**config.mk**
```make
export PLATFORM = ihp-sg13g2
export DESIGN_NAME = vblank_arbiter
export DESIGN_NICKNAME = d
export VERILOG_FILES = /design/src/rtl/vblank_arbiter.sv
export SDC_FILE = /design/constraint.sdc
export NUM_CORES = 1
export LEC_CHECK = 0
export ABC_AREA = 1
export ABC_CLOCK_PERIOD_IN_PS = 1650
export BUFFER_PORTS_ARGS = -buffer_cell sg13g2_buf_4
export CAP_MARGIN = 0
export CORE_MARGIN = 20
export CORE_UTILIZATION = 30
export CTS_CLUSTER_SIZE = 6
export DETAILED_ROUTE_END_ITERATION = 10
export SETUP_SLACK_MARGIN = 0.4
export SYNTH_ARGS = -nofsm -noshare
export SYNTH_HDL_FRONTEND = slang
export SYNTH_SLANG_ARGS = --single-unit
```
**constraint.sdc**
```tcl
create_clock -name clk -period 1.65 [get_ports clk]
set_clock_uncertainty 0.2 [all_clocks]
set_input_delay 0.33 -clock clk [delete_from_list [all_inputs] [get_ports clk]]
set_output_delay 0.33 -clock clk [all_outputs]
set_load 0.05 [all_outputs]
```
**src/rtl/vblank_arbiter.sv**
```systemverilog
// Round-robin arbiter granting each requester at most once per vertical-blanking interval.
// Define VBLANK_ARB_TIMEOUT_EN to revoke grants held longer than MAX_HOLD cycles.
module vblank_arbiter #(
    parameter int N_REQ    = 4,
    parameter int MAX_HOLD = 256
) (
    input  logic             clk,
    input  logic             rst,
    input  logic             vblnk,
    input  logic [N_REQ-1:0] req,
    input  logic [N_REQ-1:0] done,
    output logic [N_REQ-1:0] grant,
    output logic             busy,
    output logic             frame_tick,
    output logic             overrun,
    output logic             timeout
);
    localparam int PW = (N_REQ > 2) ? $clog2(N_REQ) : 1;

    if (N_REQ < 2 || N_REQ > 8 || MAX_HOLD < 2) begin : g_illegal_params
        $error("vblank_arbiter: N_REQ must be 2..8 and MAX_HOLD at least 2");
    end

    typedef enum logic [1:0] {IDLE, ARB, GRANT} state_t;

    state_t           state_reg, state_next;
    logic             vblnk_q;
    logic [N_REQ-1:0] served_reg, served_next;
    logic [PW-1:0]    ptr_reg, ptr_next;
    logic [N_REQ-1:0] grant_next;
    logic             frame_tick_next, overrun_next;

    logic             rise, fall;
    logic [N_REQ-1:0] cand, cand_rot;
    logic [PW-1:0]    rot_idx [N_REQ];
    logic             found;
    logic [PW-1:0]    pick;
    logic             release_now, revoke_now;

    assign rise = vblnk & ~vblnk_q;
    assign fall = ~vblnk & vblnk_q;
    assign cand = req & ~served_reg;

    // Rotated view of the candidates: slot gi holds requester (ptr+1+gi) mod N_REQ.
    genvar gi;
    for (gi = 0; gi < N_REQ; gi++) begin : g_rot
        logic [PW:0] sum;
        assign sum = {1'b0, ptr_reg} + (PW+1)'(gi + 1);
        assign rot_idx[gi] = (sum >= (PW+1)'(N_REQ)) ? PW'(sum - (PW+1)'(N_REQ)) : PW'(sum);
        assign cand_rot[gi] = cand[rot_idx[gi]];
    end

    always_comb begin
        found = 1'b0;
        pick  = '0;
        for (int i = N_REQ - 1; i >= 0; i--) begin
            if (cand_rot[i]) begin
                found = 1'b1;
                pick  = rot_idx[i];
            end
        end
    end

    // While granting, ptr_reg still names the granted requester.
    assign release_now = (state_reg == GRANT) && (done[ptr_reg] || !req[ptr_reg]);

`ifdef VBLANK_ARB_TIMEOUT_EN
    localparam int HW = (MAX_HOLD > 2) ? $clog2(MAX_HOLD) : 1;

    logic [HW-1:0] hold_reg, hold_next;
    logic          hold_expired;
    logic          timeout_reg;

    assign hold_expired = (hold_reg == HW'(MAX_HOLD - 1));
    // A normal release on the same edge wins over the forced revoke.
    assign revoke_now   = (state_reg == GRANT) && !release_now && hold_expired;

    always_comb begin
        hold_next = hold_reg;
        if (state_reg == ARB && found) begin
            hold_next = '0;
        end else if (state_reg == GRANT && !release_now && !hold_expired) begin
            hold_next = hold_reg + 1'b1;
        end
    end

    always_ff @(posedge clk or posedge rst) begin
        if (rst) begin
            hold_reg    <= '0;
            timeout_reg <= 1'b0;
        end else begin
            hold_reg    <= hold_next;
            timeout_reg <= revoke_now;
        end
    end

    assign timeout = timeout_reg;
`else
    assign revoke_now = 1'b0;
    assign timeout    = 1'b0;
`endif

    always_comb begin
        state_next      = state_reg;
        served_next     = served_reg;
        ptr_next        = ptr_reg;
        grant_next      = grant;
        frame_tick_next = 1'b0;
        overrun_next    = 1'b0;
        case (state_reg)
            IDLE: begin
                if (rise) begin
                    frame_tick_next = 1'b1;
                    served_next     = '0;
                    state_next      = ARB;
                end
            end
            ARB: begin
                if (found) begin
                    grant_next        = N_REQ'(1) << pick;
                    ptr_next          = pick;
                    served_next[pick] = 1'b1;
                    state_next        = GRANT;
                end else if (!vblnk) begin
                    state_next = IDLE;
                end
            end
            GRANT: begin
                // Blanking ending mid-grant is only flagged; the grant runs to release.
                overrun_next = fall;
                if (release_now || revoke_now) begin
                    grant_next = '0;
                    state_next = vblnk ? ARB : IDLE;
                end
            end
            default: state_next = IDLE;
        endcase
    end

    always_ff @(posedge clk or posedge rst) begin
        if (rst) begin
            state_reg  <= IDLE;
            vblnk_q    <= 1'b0;
            served_reg <= '0;
            ptr_reg    <= PW'(N_REQ - 1);
            grant      <= '0;
            busy       <= 1'b0;
            frame_tick <= 1'b0;
            overrun    <= 1'b0;
        end else begin
            state_reg  <= state_next;
            vblnk_q    <= vblnk;
            served_reg <= served_next;
            ptr_reg    <= ptr_next;
            grant      <= grant_next;
            busy       <= |grant_next;
            frame_tick <= frame_tick_next;
            overrun    <= overrun_next;
        end
    end
endmodule
```
==> run metrics, run 1 <==
status=complete, no violations; Critical Path End Type=flip-flop; synth top area cells=dfrbpq_1 (45%), nand2_2 (9.3%), nand3_1 (8.3%); CP Max Fanout=7; number of global-route vias before repair=935; YS warnings=1; Post-DP HPWL=2623 µm; grt Metal4 use=0%; clock share of power=11.1%; Comb power frac=48.9%; DR vias=903; Syn Nets=133; Fillers=360; most common cell in the netlist=nand2_1; Die Ht=116.3 µm; Routed wire per std cell=20.82 µm; Rel. slew slack=89.66%; Worst VDD drop=0.004352 V; WL Metal4=44 µm; CORE AREA=5447 µm²; Max-Cap Viols=0; Rows=19; post-route clock period utilization=85.09%; PortBufs=17; GRT Max-Usage Layer=Metal2; DR vias/cell=5.473; CP Launch Type=flip-flop; min-delay worst type=in2reg; Gate Count Post-Synth=122; Sw Share=37.24%; Final Instance Area=2228 µm²; CP arrival=1.27 ns; Worst-path clk slew=0.04 ns; #FFs+latches synth=16; Post-DP Area=1972 µm²; Metal3 WL post-DR=1424 µm; Place WS=0.1360 ns; Seq/Total Area, Yosys=44.86%; setup ws final=0.2461 ns; power density over the cells=884.5 nW/µm²; final-stage net count=175; CTS tree=built; internal power=1.237 mW; root buffer cell=buf_4; Crit path top cell by count=nand2_2; area of the multi-input gates=825.6 µm²; Switch Pwr=733.9 µW; first-pass GRT wire length=5580 µm; CP max stage delay=0.24 ns; Inserted Diodes=0; Yosys top cell by area=dfrbpq_1; htree depth=2; die area=13,530 µm²; WP data required=1.52 ns; Metal2 WL=1967 µm; Synth Area per Inst=14.32 µm²; final worst path period need=1.404 ns; count of cell types in the netlist=21; insertion delay to the later sink of the worst-skew pair=0.18 ns; ys flop type=dfrbpq_1; fmax=712.3 MHz; Num CTS Buffers=5; GRT Util Overall=3.657%; Post-route DRC=0; P&R area growth vs syn=27.52%; Hold Vio Cnt, Final=0; Remaining Overflow, GRT=0; Metal2 GRT Util=9.443%; TAP cells=0; worst-path cell chain=buf_8 -> nand3_1 -> nand2_2 -> nor2_2 -> nand2_2 -> nand2_2 -> o21ai_1 -> nand2_2 -> nand2_1 -> nand2_2 -> nor2_2 -> nand2_2; final max-slew violation count=0; # hold bufs at CTS=0; Detailed Route Iter0 Violations=57; Synth top area share=44.86%; Setup CP Type=reg2reg; share of cells above drive strength 1=35.76%; RD Place Congestion=0.5005; DIE WIDTH=116.3 µm; Synth top cells by count=nand2_1 (19), dfrbpq_1 (16), nand3_1 (16), nand2_2 (15), inv_1 (13); max-fanout violation count=0; slew at the pin closest to its max-slew limit=0.2594 ns; RSZ-0062 raised after global routing=true; Seq pwr share=40.0%; GR Metal3 Demand/Resource=5.651%; Pleak=212.0 nW; largest net degree at the start of global routing=9; WL final=3436 µm; initial antenna violation count=0; CTS max path bufs=2; number of top-level pins=19; Antenna Nets Post-Route=0; Mapped Area=1747 µm²; final setup fails=0; drt pass-1 iters=4; Setup TNS Final=0 ns; CTS sink count=16; critical path's slowest cell=dfrbpq_2; Reg area=787.5 µm²; initial core utilization=32.08%
-- path summary, 6_finish.rpt --
kind                             from             to  slack [ns]  cells after the start
setup / recovery           ptr_reg[0]           busy        0.25                     12
hold reg to reg               vblnk_q        overrun        0.08                      2
max in group asynchronous         rst  served_reg[3]        0.71                      3
hold / removal                  vblnk        vblnk_q        0.05                      1
min in group asynchronous         rst           busy        0.24                      2
setup reg to reg           ptr_reg[0]           busy        0.25                     12
-- power groups by stage --
stage	sequential (mW)	clock, mW	combinational (mW)
after floorplan	0.856	0	0.579
after global placement	0.797	0	0.790
after detailed placement	0.798	0	0.807
after CTS	0.789	0.226	0.931
after global routing	0.799	0.240	1.06
final	0.789	0.219	0.963
-- cell usage in the layout, fill, tap and decap left out --
| cell type | instances |
|---|---|
| inv_4 | 1 |
| buf_4 | 22 |
| buf_1 | 22 |
| dfrbpq_1 | 14 |
| nor3_1 | 1 |
| inv_1 | 12 |
| xnor2_1 | 1 |
| nor2_2 | 7 |
| a21oi_1 | 4 |
| nor2_1 | 5 |
| buf_8 | 1 |
| nand2_2 | 19 |
| nand2b_2 | 1 |
| tielo | 1 |
| nand4_1 | 3 |
| nand2_1 | 15 |
| dfrbpq_2 | 2 |
| inv_2 | 4 |
| a21oi_2 | 2 |
| o21ai_1 | 8 |
| nand3_1 | 16 |
| nand3b_1 | 1 |
| nor2b_1 | 2 |
| a21o_1 | 1 |
-- metal layers --
layer   part of all wire [%]  vias to the layer above
Metal5                     0                        -
Metal4                   1.3                        0
Metal3                    41                       14
Metal2                    57                      402
Metal1                     -                      487
-- cell type report --
cell class	instances	area share, %
clock buffer	8	4.235
tie	1	0.3257
inverter	17	4.723
sequential	16	35.34
timing repair buffer	37	18.32
multi-input combinational	86	37.05
-- kinds of logic after synthesis --
group / count (synthesis) / synth area share [%]
AO/OA/AOI/OAI: 15 / 8.619
XOR/XNOR: 1 / 0.8307
buffers and inverters: 19 / 8.723
flip-flops: 16 / 44.86
other: 1 / 0.4154
AND/OR/NAND/NOR: 70 / 36.55
-- repair_timing --
action                                  4_1_cts  5_1_grt
endpoints found under the setup margin       11       13
pin swaps                                    19        9
resized for setup                             9        2
setup buffers                                14        2
-- stage by stage --
| stage | hold WS, ns | power [mW] | cells | utilization, % |
|---|---|---|---|---|
| 2_1_floorplan | 0.05638 | 1.435 | 122 | - |
| 3_3_place_gp | 0.07062 | 1.587 | 141 | 36.21 |
| 3_5_place_dp | 0.07239 | 1.605 | 141 | 36.21 |
| 4_1_cts | 0.04470 | 1.945 | 163 | 40.54 |
| 5_1_grt | 0.04147 | 2.103 | 165 | 40.91 |
| 6_report | 0.05205 | 1.971 | 165 | 40.91 |
-- worst max-delay path, delay by kind of cell (launching register included) --
family | cells | cell delay [ns]
simple gates | 10 | 0.67
compound gates | 1 | 0.07
flops | 1 | 0.24
buf+inv | 1 | 0.10
Power figures use the tool's default switching activity.
==> run 2, diff against run 1 <==
--- a/config.mk
+++ b/config.mk
@@ -6,7 +6,7 @@
 export NUM_CORES = 1
 export LEC_CHECK = 0
 export ABC_AREA = 1
-export ABC_CLOCK_PERIOD_IN_PS = 1650
+export ABC_CLOCK_PERIOD_IN_PS = 1700
 export BUFFER_PORTS_ARGS = -buffer_cell sg13g2_buf_4
 export CAP_MARGIN = 0
 export CORE_MARGIN = 20
==> constraint.sdc (replaced) <==
create_clock -name clk -period 1.7 [get_ports clk]
set_clock_uncertainty 0.2 [all_clocks]
set_input_delay 0.34 -clock clk [delete_from_list [all_inputs] [get_ports clk]]
set_output_delay 0.34 -clock clk [all_outputs]
set_load 0.05 [all_outputs]
==> run metrics, run 2 (synthesis gave the netlist of run 1 again) <==
DR vias/cell=5.813 (was 5.473); CTS tree=built (unchanged); cell family with most CP delay=simple AND/OR/NAND/NOR gates (unchanged); Post-route DRC=0 (unchanged); Final Instance Area=2195 µm² (was 2228 µm²); Antenna Nets Post-Route=0 (unchanged); PortBufs=17 (unchanged); Post-DP HPWL=2645 µm (was 2623 µm); Detailed Route Iter0 Violations=49 (was 57); min-delay worst type=in2reg (unchanged); Inserted Diodes=0 (unchanged); Setup CP Type=reg2reg (unchanged); initial antenna violation count=0 (unchanged); DIE WIDTH=116.3 µm (unchanged); final max-slew violation count=0 (unchanged); critical path's slowest cell=dfrbpq_2 (unchanged); CORE AREA=5447 µm² (unchanged); max-fanout violation count=0 (unchanged); first-pass GRT wire length=5659 µm (was 5580 µm); Placed Cells=140 (was 141); CP max stage delay=0.24 ns (about the same); Max-Cap Viols=0 (unchanged); GRT Util Overall=3.784% (was 3.657%); Setup TNS Final=0 ns (unchanged); Die Ht=116.3 µm (unchanged); share of cells above drive strength 1=37.50% (was 35.76%); slew at the pin closest to its max-slew limit=0.2328 ns (was 0.2594 ns); Rel. slew slack=90.71% (was 89.66%); fmax=699.8 MHz (was 712.3 MHz); CP arrival=1.30 ns (was 1.27 ns); RD Place Congestion=0.5160 (was 0.5005); CP Launch Type=flip-flop (unchanged); Fillers=350 (was 360); final worst path period need=1.429 ns (was 1.404 ns); CTS max path bufs=2 (unchanged); Post-DP Area=1963 µm² (was 1972 µm²); Worst VDD drop=0.009069 V (was 0.004352 V); commonest cells after routing, fill and taps aside=buf_4 (22), nand2_2 (19), nand3_1 (16), buf_1 (16), nand2_1 (15) (was buf_4 (22), buf_1 (22), nand2_2 (19)); status=complete, no violations (unchanged); Routed wire per std cell=21.22 µm (was 20.82 µm); final setup fails=0 (unchanged); Hold Vio Cnt, Final=0 (unchanged); DR vias=930 (was 903); Pleak=215.1 nW (was 212.0 nW); drt pass-1 iters=4 (unchanged); die area=13,530 µm² (unchanged); largest net degree at the start of global routing=9 (unchanged); power density over the cells=854.4 nW/µm² (was 884.5 nW/µm²); Rows=19 (unchanged); Critical Path End Type=flip-flop (unchanged); WP data required=1.57 ns (was 1.52 ns); number of top-level pins=19 (unchanged); CP Max Fanout=6 (was 7); initial core utilization=32.08% (unchanged); post-route clock period utilization=84.06% (was 85.09%); root buffer cell=buf_4 (unchanged); Worst-path clk slew=0.04 ns (about the same); Final Non-Filler Cells=160 (was 165); CTS sink count=16 (unchanged); TAP cells=0 (unchanged); P&R area growth vs syn=25.65% (was 27.52%); final-stage net count=173 (was 175); WL final=3395 µm (was 3436 µm); Remaining Overflow, GRT=0 (unchanged); number of global-route vias before repair=914 (was 935); worst-path cell chain=buf_8 -> nand3_1 -> a21oi_2 -> nor2_2 -> nand2_2 -> nand3_1 -> nand3_1 -> nand2_2 -> nor2_2 -> nand2_2 (was buf_8 -> nand3_1 -> nand2_2 -> nor2_2 -> nand2_2 -> nand2_2 -> o21ai_1 -> nand2_2 -> nand2_1 -> nand2_2 -> nor2_2 -> nand2_2); crit path buf inv count=1 (unchanged); # hold bufs at CTS=0 (unchanged); most common cell after layout, fill and taps aside=buf_4; insertion delay to the later sink of the worst-skew pair=0.18 ns (about the same); RSZ-0062 raised after global routing=true (unchanged); Num CTS Buffers=5 (unchanged); htree depth=2 (unchanged)
==> run 2: cell types whose count changed in the layout (fill, tap and decap cells not counted), sizes merged <==
cell / previous run / this run
buf: 45 / 40
==> run 2: what timing repair did <==
action / in CTS / in global routing
setup buffers: 11 / 4
gates resized for setup: 11 / 2
pin swaps: 12 / 1
endpoints found under the setup margin: 11 / 12
==> run 2: layout make-up <==
class	instances	area, µm²	area share (%)
Inverter	17	105.2	4.793
Clock buffer	5	72.58	3.306
Timing Repair Buffer	35	395.5	18.02
Multi-Input combinational cell	86	827.4	37.69
Tie cell	1	7.258	0.3306
Sequential cell	16	787.5	35.87
==> run 2: layer usage <==
| metal | global-route usage (%) | wire (µm) | up-vias |
|---|---|---|---|
| Metal1 | - | - | 482 |
| Metal2 | 9.686 | 1795 | 420 |
| Metal3 | 5.833 | 1482 | 28 |
| Metal4 | 0.1045 | 118 | 0 |
| Metal5 | 0 | 0 | - |
==> run 2: power by group <==
group / switching (mW) / internal, mW
logic: 0.557 / 0.354
registers: 0.0616 / 0.713
clock network: 0.0819 / 0.107
total: 0.701 / 1.17
==> run 2: through the flow <==
stage               setup slack [ns]  hold WS, ns  total power, mW  util, %
floorplan                     0.3622      0.05638            1.391        -
global route                  0.1718      0.05003            2.004    40.31
detailed placement            0.1568      0.06817            1.554    36.04
global placement              0.1935      0.06592            1.533    36.04
CTS                           0.2961      0.05723            1.847    39.67
finish                        0.2710      0.06138            1.876    40.31
==> run 2: worst paths after layout <==
| kind | from | endpoint | slack (ns) | depth (start not counted) |
|---|---|---|---|---|
| max | ptr_reg[0] | busy | 0.27 | 10 |
| min | vblnk | vblnk_q | 0.06 | 1 |
| max reg2reg | ptr_reg[0] | busy | 0.27 | 10 |
| min reg2reg | vblnk_q | overrun | 0.08 | 2 |
| max in group asynchronous | rst | served_reg[2] | 0.83 | 3 |
| min in group asynchronous | rst | frame_tick | 0.18 | 2 |
==> run 3, diff against run 2 <==
--- a/config.mk
+++ b/config.mk
@@ -5,8 +5,8 @@
 export SDC_FILE = /design/constraint.sdc
 export NUM_CORES = 1
 export LEC_CHECK = 0
-export ABC_AREA = 1
-export ABC_CLOCK_PERIOD_IN_PS = 1700
+export ABC_AREA = 0
+export ABC_CLOCK_PERIOD_IN_PS = 1500
 export BUFFER_PORTS_ARGS = -buffer_cell sg13g2_buf_4
 export CAP_MARGIN = 0
 export CORE_MARGIN = 20
==> constraint.sdc (replaced) <==
create_clock -name clk -period 1.5 [get_ports clk]
set_clock_uncertainty 0.2 [all_clocks]
set_input_delay 0.3 -clock clk [delete_from_list [all_inputs] [get_ports clk]]
set_output_delay 0.3 -clock clk [all_outputs]
set_load 0.05 [all_outputs]
==> run metrics, run 3 <==
Num CTS Buffers=5 (unchanged); status=complete, no violations (unchanged); TAP cells=0 (unchanged); post-route clock period utilization=84.89% (was 84.06%); Mapped Area=1444 µm² (was 1747 µm²); Rows=17 (was 19); grt Metal4 use=0% (was 0.1045%); most common cell in the netlist=dfrbpq_1 (was nand2_1); Routed wire per std cell=21.54 µm (was 21.22 µm); Setup CP Type=reg2reg (unchanged); largest net degree at the start of global routing=9 (unchanged); RSZ-0062 raised after global routing=true (unchanged); Critical Path End Type=flip-flop (unchanged); Synth Area per Inst=16.41 µm² (was 14.32 µm²); slew at the pin closest to its max-slew limit=0.1997 ns (was 0.2328 ns); Metal2 GRT Util=9.412% (was 9.686%); initial core utilization=32.52% (was 32.08%); CP Launch Type=flip-flop (unchanged); DR vias/cell=5.537 (was 5.813); final setup fails=0 (unchanged); Max-Cap Viols=0 (unchanged); number of global-route vias before repair=701 (was 914); final-stage net count=136 (was 173); Detailed Route Iter0 Violations=47 (was 49); commonest cells after routing, fill and taps aside=buf_4 (16), dfrbpq_1 (11) (was buf_4 (22), nand2_2 (19), nand3_1 (16), buf_1 (16), nand2_1 (15)); CP Max Fanout=5 (was 6); initial antenna violation count=0 (unchanged); drt pass-1 iters=4 (unchanged); CTS sink count=16 (unchanged); FF-to-FF path depth=7 (was 10); Yosys top cell by area=dfrbpq_1 (unchanged); Syn Nets=99 (was 133); Hold Vio Cnt, Final=0 (unchanged); DR vias=681 (was 930); Die Ht=109.4 µm (was 116.3 µm); Setup TNS Final=0 ns (unchanged); #FFs+latches synth=16 (unchanged); worst setup path start=ptr_reg[1] (was ptr_reg[0]); Tot Pwr=1.630 mW (was 1.876 mW); P&R area growth vs syn=30.78% (was 25.65%); CP arrival=1.12 ns (was 1.30 ns); Worst VDD drop=0.005942 V (was 0.009069 V); r2r setup slk=0.23 ns (was 0.27 ns); first-pass GRT wire length=4449 µm (was 5659 µm); Pleak=168.0 nW (was 215.1 nW); RD Place Congestion=0.4985 (was 0.5160); Synth top area share=54.28% (was 44.86%); Final Instance Area=1889 µm² (was 2195 µm²); final worst path period need=1.273 ns (was 1.429 ns); area of the multi-input gates=613.3 µm² (was 827.4 µm²); CTS max path bufs=2 (unchanged); Fillers=288 (was 350); GR Metal3 Demand/Resource=5.251% (was 5.833%); Rel. slew slack=92.03% (was 90.71%); Metal2 WL=1418 µm (was 1795 µm); synth top area cells=dfrbpq_1 (54%), nand2b_1 (5.7%), a22oi_1 (4.5%) (was dfrbpq_1 (45%), nand2_2 (9.3%), nand3_1 (8.3%)); share of cells above drive strength 1=34.96% (was 37.50%); min-delay worst type=in2reg (unchanged); GRT Max-Usage Layer=Metal2 (unchanged); most common cell after layout, fill and taps aside=buf_4 (unchanged); Reg area=792.9 µm² (was 787.5 µm²); CTS tree=built (unchanged); Remaining Overflow, GRT=0 (unchanged); number of top-level pins=19 (unchanged); min-delay src=vblnk (unchanged); insertion delay to the later sink of the worst-skew pair=0.18 ns (about the same); WL Metal4=52 µm (was 118 µm); worst r2r src=ptr_reg[1] (was ptr_reg[0]); fmax=785.3 MHz (was 699.8 MHz); Metal3 WL post-DR=1179 µm (was 1482 µm); Antenna Nets Post-Route=0 (unchanged); count of cell types in the netlist=21 (unchanged); max-fanout violation count=0 (unchanged); Seq/Total Area, Yosys=54.28% (was 44.86%); DIE WIDTH=109.4 µm (was 116.3 µm); hold path cells=2 (was 1); worst r2r dst=busy (unchanged); Post-DP HPWL=2093 µm (was 2645 µm); root buffer cell=buf_2 (was buf_4); Worst-path clk slew=0.04 ns (about the same); die area=11,970 µm² (was 13,530 µm²); Gate Count Post-Synth=88 (was 122); Synth top cells by count=dfrbpq_1 (16), inv_1 (10), nand2b_1 (9) (was nand2_1 (19), dfrbpq_1 (16), nand3_1 (16), nand2_2 (15), inv_1 (13)); htree depth=2 (unchanged); final max-slew violation count=0 (unchanged); crit path to=busy (unchanged); ys flop type=dfrbpq_1 (unchanged); Post-route DRC=0 (unchanged); power density over the cells=862.9 nW/µm² (was 854.4 nW/µm²); YS warnings=1 (unchanged); WL final=2650 µm (was 3395 µm); CORE AREA=4442 µm² (was 5447 µm²); GRT Util Overall=3.529% (was 3.784%); Inserted Diodes=0 (unchanged); PortBufs=17 (unchanged); Post-DP Area=1727 µm² (was 1963 µm²); WP data required=1.35 ns (was 1.57 ns)
run 3: changes by cell type in the layout (fill, tap and decap cells not counted), sizes merged, moves of 3 or more:
cell    change
nand2b      +9
a22oi       +6
buf         -5
nor2        -7
inv         -7
nor2b       +8
and2        +3
nand2      -30
nand3      -16
run 3: critical path, stage by stage, from the launching register on:
cell      delay [ns]
dfrbpq_2        0.20
and2_1          0.09
buf_1           0.07
a22oi_1         0.09
o21ai_1         0.10
or2_1           0.16
a22oi_1         0.11
nand4_1         0.13
run 3: worst min-delay path by stage:
stage                          to  slack [ns]
final                     overrun        0.05
after global routing      overrun        0.03
after global placement    overrun        0.08
after CTS                 overrun        0.04
after detailed placement  overrun        0.08
after floorplan           overrun        0.06
run 3: kinds of logic after synthesis:
logic type | count (synthesis) | share of synthesized area (%)
buffers and inverters | 11 | 4.272
AOI/OAI and AO/OA | 22 | 15.69
and+or+nand+nor | 38 | 25.26
DFF | 16 | 54.28
other | 1 | 0.5026
run 3: repair_timing:
item,4_1_cts,5_1_grt
endpoints found under the setup margin,13,13
hold endpoints to repair,1,0
hold buffers,1,0
setup buffers,4,4
resized for setup,7,7
gates cloned,0,0
pin swaps,8,7
run 3: area by class of cell:
| type | count | area share (%) |
|---|---|---|
| Tie cell | 1 | 0.3842 |
| Inverter | 10 | 2.978 |
| Multi-Input combinational cell | 60 | 32.47 |
| Clock buffer | 5 | 2.402 |
| Sequential cell | 16 | 41.98 |
| Timing Repair Buffer | 31 | 19.79 |
run 3: metal layers:
layer,vias to the layer above,part of all wire [%]
Metal2,296,54
Metal4,0,2.0
Metal5,-,0
Metal1,375,-
Metal3,10,44
run 3: per-stage QoR:
step | worst slack, ns | hold slack, ns | instances | util, %
after detailed placement | 0.01628 | 0.07741 | 109 | 38.89
final | 0.2266 | 0.05172 | 123 | 42.52
after global routing | 0.1232 | 0.02545 | 123 | 42.52
after global placement | 0.07069 | 0.07565 | 109 | 38.89
after floorplan | 0.2021 | 0.06277 | 88 | -
after CTS | 0.2666 | 0.03921 | 119 | 41.46
run 3: where the power goes:
| part | switching (mW) | internal, mW |
|---|---|---|
| clock network | 0.0828 | 0.0655 |
| logic | 0.345 | 0.272 |
| registers | 0.0661 | 0.798 |
| total | 0.494 | 1.14 |
